**src/rtl/multicycle_controller.sv**
```systemverilog
// -----------------------------------------------------------------------------
// multicycle_controller
//
// Main control FSM of the multicycle processor core. It steps each
// instruction through fetch, decode, execute, memory and writeback, and
// drives every mux select and write strobe of a datapath that shares one
// memory port and one ALU.
//
// Optional feature: define MEM_WAIT_EN to add a mem_ready handshake. FETCH,
// MEMRD and MEMWR then hold until mem_ready=1, and IRWrite, PCWrite and
// MemWrite fire only in the ready cycle. Without the macro, memory always
// completes in one cycle and the port does not exist.
//
// Ports:
//   clk, reset      rising-edge clock, synchronous active-high reset
//   Op, Funct, Rd   instruction fields, held stable by the IR after FETCH
//   CondEx          condition check result, sampled in DECODE only
//   mem_ready       memory handshake (MEM_WAIT_EN builds only)
//   PCWrite, IRWrite, MemWrite, RegWrite        write strobes
//   AdrSrc, ALUSrcA, ALUSrcB, ResultSrc         datapath mux selects
//   ImmSrc, RegSrc  decoded from Op/Funct in every state
//   ALUOp, Branch   ALU decode enable, branch indicator
//   state           current state encoding, for debug
// -----------------------------------------------------------------------------
module multicycle_controller (
    input  logic       clk,
    input  logic       reset,
    input  logic [1:0] Op,
    input  logic [5:0] Funct,
    input  logic [3:0] Rd,
    input  logic       CondEx,
`ifdef MEM_WAIT_EN
    input  logic       mem_ready,
`endif
    output logic       PCWrite,
    output logic       IRWrite,
    output logic       MemWrite,
    output logic       RegWrite,
    output logic       AdrSrc,
    output logic       ALUSrcA,
    output logic [1:0] ALUSrcB,
    output logic [1:0] ResultSrc,
    output logic [1:0] ImmSrc,
    output logic [1:0] RegSrc,
    output logic       ALUOp,
    output logic       Branch,
    output logic [3:0] state
);

    typedef enum logic [3:0] {
        S_FETCH  = 4'd0,
        S_DECODE = 4'd1,
        S_MEMADR = 4'd2,
        S_MEMRD  = 4'd3,
        S_MEMWB  = 4'd4,
        S_MEMWR  = 4'd5,
        S_EXECR  = 4'd6,
        S_EXECI  = 4'd7,
        S_ALUWB  = 4'd8,
        S_BRANCH = 4'd9
    } state_t;

    state_t state_q;
    state_t state_d;

    // Instruction field aliases
    logic       funct_i_s;
    logic       funct_l_s;
    logic [1:0] cmd_hi_s;
    logic       mem_ok_s;
    logic       unused_funct_s;

    assign funct_i_s      = Funct[5];
    assign funct_l_s      = Funct[0];
    assign cmd_hi_s       = Funct[4:3];
    // Only the compare-class bits of cmd matter to the controller
    assign unused_funct_s = ^Funct[2:1];

`ifdef MEM_WAIT_EN
    assign mem_ok_s = mem_ready;
`else
    assign mem_ok_s = 1'b1;
`endif

    // State register with synchronous reset to FETCH
    always_ff @(posedge clk) begin
        if (reset) begin
            state_q <= S_FETCH;
        end else begin
            state_q <= state_d;
        end
    end

    // Next-state logic
    always_comb begin
        state_d = state_q;
        case (state_q)
            S_FETCH: begin
                if (mem_ok_s) begin
                    state_d = S_DECODE;
                end else begin
                    state_d = S_FETCH;
                end
            end
            S_DECODE: begin
                // A failed condition or unsupported opcode retires here
                if (!CondEx || (Op == 2'd3)) begin
                    state_d = S_FETCH;
                end else begin
                    case (Op)
                        2'd0: begin
                            if (funct_i_s) begin
                                state_d = S_EXECI;
                            end else begin
                                state_d = S_EXECR;
                            end
                        end
                        2'd1:    state_d = S_MEMADR;
                        2'd2:    state_d = S_BRANCH;
                        default: state_d = S_FETCH;
                    endcase
                end
            end
            S_MEMADR: begin
                if (funct_l_s) begin
                    state_d = S_MEMRD;
                end else begin
                    state_d = S_MEMWR;
                end
            end
            S_MEMRD: begin
                if (mem_ok_s) begin
                    state_d = S_MEMWB;
                end else begin
                    state_d = S_MEMRD;
                end
            end
            S_MEMWR: begin
                if (mem_ok_s) begin
                    state_d = S_FETCH;
                end else begin
                    state_d = S_MEMWR;
                end
            end
            S_EXECR:  state_d = S_ALUWB;
            S_EXECI:  state_d = S_ALUWB;
            S_MEMWB:  state_d = S_FETCH;
            S_ALUWB:  state_d = S_FETCH;
            S_BRANCH: state_d = S_FETCH;
            default:  state_d = S_FETCH;
        endcase
    end

    // Moore output decode; reset forces every output low, including the
    // Op-derived selects, so nothing is strobed while reset is high
    always_comb begin
        PCWrite   = 1'b0;
        IRWrite   = 1'b0;
        MemWrite  = 1'b0;
        RegWrite  = 1'b0;
        AdrSrc    = 1'b0;
        ALUSrcA   = 1'b0;
        ALUSrcB   = 2'd0;
        ResultSrc = 2'd0;
        ImmSrc    = 2'd0;
        RegSrc    = 2'd0;
        ALUOp     = 1'b0;
        Branch    = 1'b0;
        state     = 4'd0;
        if (reset) begin
            state = 4'd0;
        end else begin
            state     = state_q;
            ImmSrc    = Op;
            RegSrc[0] = (Op == 2'd2);
            RegSrc[1] = (Op == 2'd1) && !funct_l_s;
            case (state_q)
                S_FETCH: begin
                    IRWrite   = mem_ok_s;
                    PCWrite   = mem_ok_s;
                    ALUSrcA   = 1'b1;
                    ALUSrcB   = 2'd2;
                    ResultSrc = 2'd2;
                end
                S_DECODE: begin
                    // PC+4 computed speculatively for PC-relative operands
                    ALUSrcA   = 1'b1;
                    ALUSrcB   = 2'd2;
                    ResultSrc = 2'd2;
                end
                S_MEMADR: begin
                    ALUSrcB = 2'd1;
                end
                S_MEMRD: begin
                    AdrSrc = 1'b1;
                end
                S_MEMWB: begin
                    ResultSrc = 2'd1;
                    RegWrite  = 1'b1;
                    PCWrite   = (Rd == 4'd15);
                end
                S_MEMWR: begin
                    AdrSrc   = 1'b1;
                    MemWrite = mem_ok_s;
                end
                S_EXECR: begin
                    ALUOp = 1'b1;
                end
                S_EXECI: begin
                    ALUSrcB = 2'd1;
                    ALUOp   = 1'b1;
                end
                S_ALUWB: begin
                    // Compare-class commands only update flags
                    RegWrite = (cmd_hi_s != 2'b10);
                    PCWrite  = (cmd_hi_s != 2'b10) && (Rd == 4'd15);
                end
                S_BRANCH: begin
                    ALUSrcB   = 2'd1;
                    ResultSrc = 2'd2;
                    Branch    = 1'b1;
                    PCWrite   = 1'b1;
                end
                default: begin
                    state = state_q;
                end
            endcase
        end
    end

endmodule

```
**config.mk**
```make
export PLATFORM = ihp-sg13g2
export DESIGN_NAME = multicycle_controller
export DESIGN_NICKNAME = d
export VERILOG_FILES = /design/src/rtl/multicycle_controller.sv
export SDC_FILE = /design/constraint.sdc
export NUM_CORES = 1
export LEC_CHECK = 0
export ABC_AREA = 1
export BUFFER_PORTS_ARGS = -buffer_cell sg13g2_buf_1
export CORE_AREA = 18 18 81 84
export CTS_CLUSTER_SIZE = 5
export DETAILED_ROUTE_END_ITERATION = 7
export DIE_AREA = 0 0 99 102
export PLACE_DENSITY = 0.44
export SKIP_CTS_REPAIR_TIMING = 1
export SLEW_MARGIN = 15
export SYNTH_ARGS = -nofsm -noshare
export SYNTH_HDL_FRONTEND = slang
export SYNTH_SLANG_ARGS = --single-unit
export TNS_END_PERCENT = 1
```
**constraint.sdc**
```tcl
create_clock -name clk -period 1.1 [get_ports clk]
set_clock_uncertainty 0.1 [all_clocks]
set_input_delay 0 -clock clk [delete_from_list [all_inputs] [get_ports clk]]
set_output_delay 0 -clock clk [all_outputs]
set_load 0.01 [all_outputs]
```
======== Word-level counts from Yosys, hierarchy flattened ========
Cells that the tools add are included.
storage, ports and cells
  bits of input ports ..................... 15
  output and inout bits ................... 20
  bits in registers ....................... 4
operators by class
  reduce and logical (&&, ||, !) cells .... 13
  equality and inequality tests ........... 14
  muxes and demuxes ....................... 28
operators by type and width
  kind                  count
  $pmux W4 S5           1
  $eq A4 B3 Y1 const B  4
  $mux W1               15
  $eq A4 B4 Y1 const B  3
  $pmux W4 S3           1
  $eq A4 B2 Y1 const B  2
  $mux W2               4
  $mux W4               2
  $pmux W2 S2           2
  $reduce_or A2 Y1      4
  $reduce_or A3 Y1      2
  $eq A2 B2 Y1 const B  2
  $eq A4 B1 Y1 const B  1
  $logic_not A4 Y1      1
  $mux W3               1
  $pmux W1 S3           1
  $eq A2 B1 Y1 const B  1
  $logic_and A1 B1 Y1   2
  $logic_not A1 Y1      2
  $logic_not A2 Y1      1
  $ne A2 B2 Y1 const B  1
  $pmux W1 S2           1
  $logic_or A1 B1 Y1    1

======== Longest topological paths before layout ========
  depth in word-level cells ............... 4
  mapped depth ............................ 7
  mapped depth without buffers ............ 7

======== Worst setup path after synthesis ========
Ideal clock, no wire load.
  path type ............................... register to register
  from .................................... reg state_q[1]
  to ...................................... reg state_q[0]
  library setup time ...................... 0.124 ns
  buffers on the path ..................... 0
  stages on the path, launching flop included .. 8
  arrival time ............................ 0.579 ns
  path slack .............................. 0.297 ns
  cell sequence ........................... dfrbpq_1 inv_8 nand2_1 inv_1 nand2_1 nor2_1 nor2_1 a21oi_1
between the ends
  word-level cells in the longest chain between the ends .. 3
  elaborated cells between the ends (all ways) .. 8
ends and longest elaborated chain
  item                        line  text
  start: declaration          63    state_t state_q;
  start signal: assignment    90    state_q <= state_d;
  $eq A4 B3 Y1                97    case (state_q)
  $reduce_or A2 Y1 (no line)  --
  $pmux W4 S5 *               97
Mark *: on every way between the ends. The rest lies on a longest branch, timed or not.
A chain may end at the register's enable or synchronous reset.

======== Worst setup path in the final report ========
  from .................................... reg state_q[0]
  to ...................................... out PCWrite
between the ends
  word-level cells in the longest chain between the ends .. 4
  elaborated cells between the ends (all ways) .. 7
ends and longest elaborated chain
  item                                              line  text
  $eq A4 B4 Y1 or $logic_not A4 Y1 (tied branches)  177   case (state_q)
  $reduce_or A2 Y1 (no line)                        --
  $pmux W1 S3 *                                     177
  $mux W1 *                                         170   if (reset) begin
  end: declaration                                  35    output logic PCWrite,
Marked as above.

==> results_dict.tcl <==
set metrics [dict create \
    synth_seq_cells 4 \
    wl_per_cell_um 19.23 \
    die_h_um 102 \
    cts_buffer_depth 2 \
    synthCells 74 \
    die_area_mm2 0.01010 \
    period_share_pct 88.51 \
    drt_iter0_markers 25 \
    yosys-top-cells-count "nor2_1, inv_1, nand2_1" \
    synth_flop_cell "dfrbpq_1" \
    antenna_found_initial 0 \
    layout.nets 129 \
    core_mm2 0.004010 \
    area_growth_pct 29.70 \
    ys_types 23 \
    cts_root_buffer "buf_2" \
    htreeDepth 1 \
    drv_cap 0 \
    drt-total-wl_um 2154 \
    power.share.clock_pct 21.2 \
    violations "negative hold slack" \
    cts_tree "done" \
    grt_overflow 0 \
    vias 526 \
    synth.avg_cell_area_um2 11.47 \
    top_regs "state_q x4" \
    internal_power_uw 300.8 \
    grt_pass1_wl_um 3520 \
    combPwrFrac_pct 25.8 \
    power_density_mw_per_mm2 366.9 \
    synth_area_leader_cell "dfrbpq_1" \
    post-synth-top-count-cell "nor2_1" \
    start_util_pct 21.18 \
    gp_congestion 0.5000 \
    clk_pin_slew_ns 0.03 \
    hold_slack_ns -0.0001482 \
    swShare_pct 25.51 \
    regMostFlops "state_q" \
    hpwl_um 1963 \
    power_frac_seq_pct 53.0 \
    synth_top_area_share_pct 23.08 \
    numCtsBuffers 3 \
    diodes 0 \
    grt_usage_pct 3.108 \
    stdcell_count 112 \
    num_rows 17 \
    startpoint_type "flop" \
    arrival_ns 0.87 \
    drive_gt1_share_pct 17.86 \
    dp_slack_ns 0.2191 \
    placedCellCount 108 \
    fmax_mhz 1027 \
    viasPerCell 4.696 \
    seqCellArea_um2 196.0 \
    grt_pass1_vias 593 \
    clk_latency_ns 0.13 \
    p_leak_nw 181.0 \
    worstSetupEndpointType "primary output" \
    worstPathMaxFanout 6 \
    portBuffers 32 \
    synth_seq_area_share_pct 23.08 \
    synth_area_um2 849.1 \
    multi_input_area_um2 488.1 \
    hold_viol_final 1 \
    drc_errors 0 \
    drv_fanout 0 \
    num_tap_cells 0 \
    relSlewSlack_pct 91.53 \
    drv_slew 0 \
    first_pass_iters 2 \
    worst_slew_pin_slew_ns 0.2123 \
    utilization_pct 27.47 \
    synth_area_leaders "dfrbpq_1, nor2_1, nor2_2, nand3_1, nand2_1" \
    rsz0062_at_grt "no" \
    crit_type "flop to primary output" \
    ant_nets 0 \
    clock-sinks 4 \
    worstPathRequired_ns 1.00 \
    setup_violations 0 \
    hold_class "input port to flop" \
    yosys_warnings 1 \
    largest_reg_flops 4 \
    final.setup.tns_ns 0 \
    fin_crit_ns 0.9736 \
    grt_max_degree 7 \
    outcome "finished with violations" \
    p_sw_uw 103.1 \
    ioPinCount 35 \
    die_w_um 99 \
    peakVddDrop_v 0.001950 \
    nFillCells 307 \
    setup_slack_ns 0.1264 \
]
## power by group through the flow
stage                     logic (mW)  registers (mW)  clock network (mW)
after global placement         0.104           0.216                   0
final                          0.104           0.214              0.0858
after detailed placement       0.105           0.216                   0
after CTS                      0.105           0.214              0.0894
after global routing           0.119           0.215              0.0961
after floorplan               0.0726           0.214                   0
## through the flow
| step | hold WS (ns) | instance area [um2] | power, mW |
|---|---|---|---|
| 6_report | -0.0001482 | 1101 | 0.4040 |
| 5_1_grt | 0.01365 | 1101 | 0.4301 |
| 4_1_cts | -0.04391 | 1085 | 0.4082 |
| 3_5_place_dp | 0.09311 | 1058 | 0.3201 |
| 3_3_place_gp | 0.08307 | 1058 | 0.3194 |
| 2_1_floorplan | -0.06126 | 870.9 | 0.2865 |
## layout make-up
| type | instances | share of cell area [%] |
|---|---|---|
| Timing Repair Buffer | 34 | 23.23 |
| Multi-Input combinational cell | 54 | 44.32 |
| Clock buffer | 3 | 2.471 |
| Inverter | 13 | 9.555 |
| Tie cell | 4 | 2.636 |
| Sequential cell | 4 | 17.79 |
## cells by family after synthesis
kind of cell,after synthesis,synth area share [%]
AND/OR/NAND/NOR,46,48.29
buffers and inverters,15,18.59
AO/OA/AOI/OAI,8,9.188
flip-flops,4,23.08
other,1,0.8547
## critical path: stages (launching register included)
cell and delay (ns):
dfrbpq_1 0.24, inv_4 0.05, nand3_1 0.16, a21oi_2 0.11
nand2b_2 0.06, nand2_2 0.03, buf_1 0.09
## final timing paths
kind | cells past startpoint | end | slack, ns | start
worst min-delay path | 3 | state_q[1] | -0.0001 | Funct[0]
worst max register to register | 6 | state_q[0] | 0.21 | state_q[0]
worst min register to register | 3 | state_q[3] | 0.30 | state_q[3]
worst max-delay path | 6 | PCWrite | 0.13 | state_q[0]
## per-layer routing
| layer | up-vias | global-route usage (%) | wire length, um |
|---|---|---|---|
| Metal5 | - | 0 | 0 |
| Metal4 | 0 | 0 | 2 |
| Metal3 | 2 | 5.500 | 1194 |
| Metal2 | 220 | 7.052 | 956 |
| Metal1 | 304 | - | - |
## cell usage in the layout (no fill, tap or decap), types with 2 or more instances in the layout
master,Yosys,routed
dfrbpq_1,4,4
nand3_1,6,6
buf_1,1,33
tiehi,1,4
a21oi_1,4,4
buf_2,0,3
nor2b_1,2,2
nand2_2,3,3
o21ai_1,3,3
nand4_1,2,2
inv_2,2,2
nand2b_1,2,2
nor2_2,6,6
inv_8,2,2
nor2_1,14,14
inv_1,8,8
nand2_1,7,7
Power figures use the tool's default switching activity.
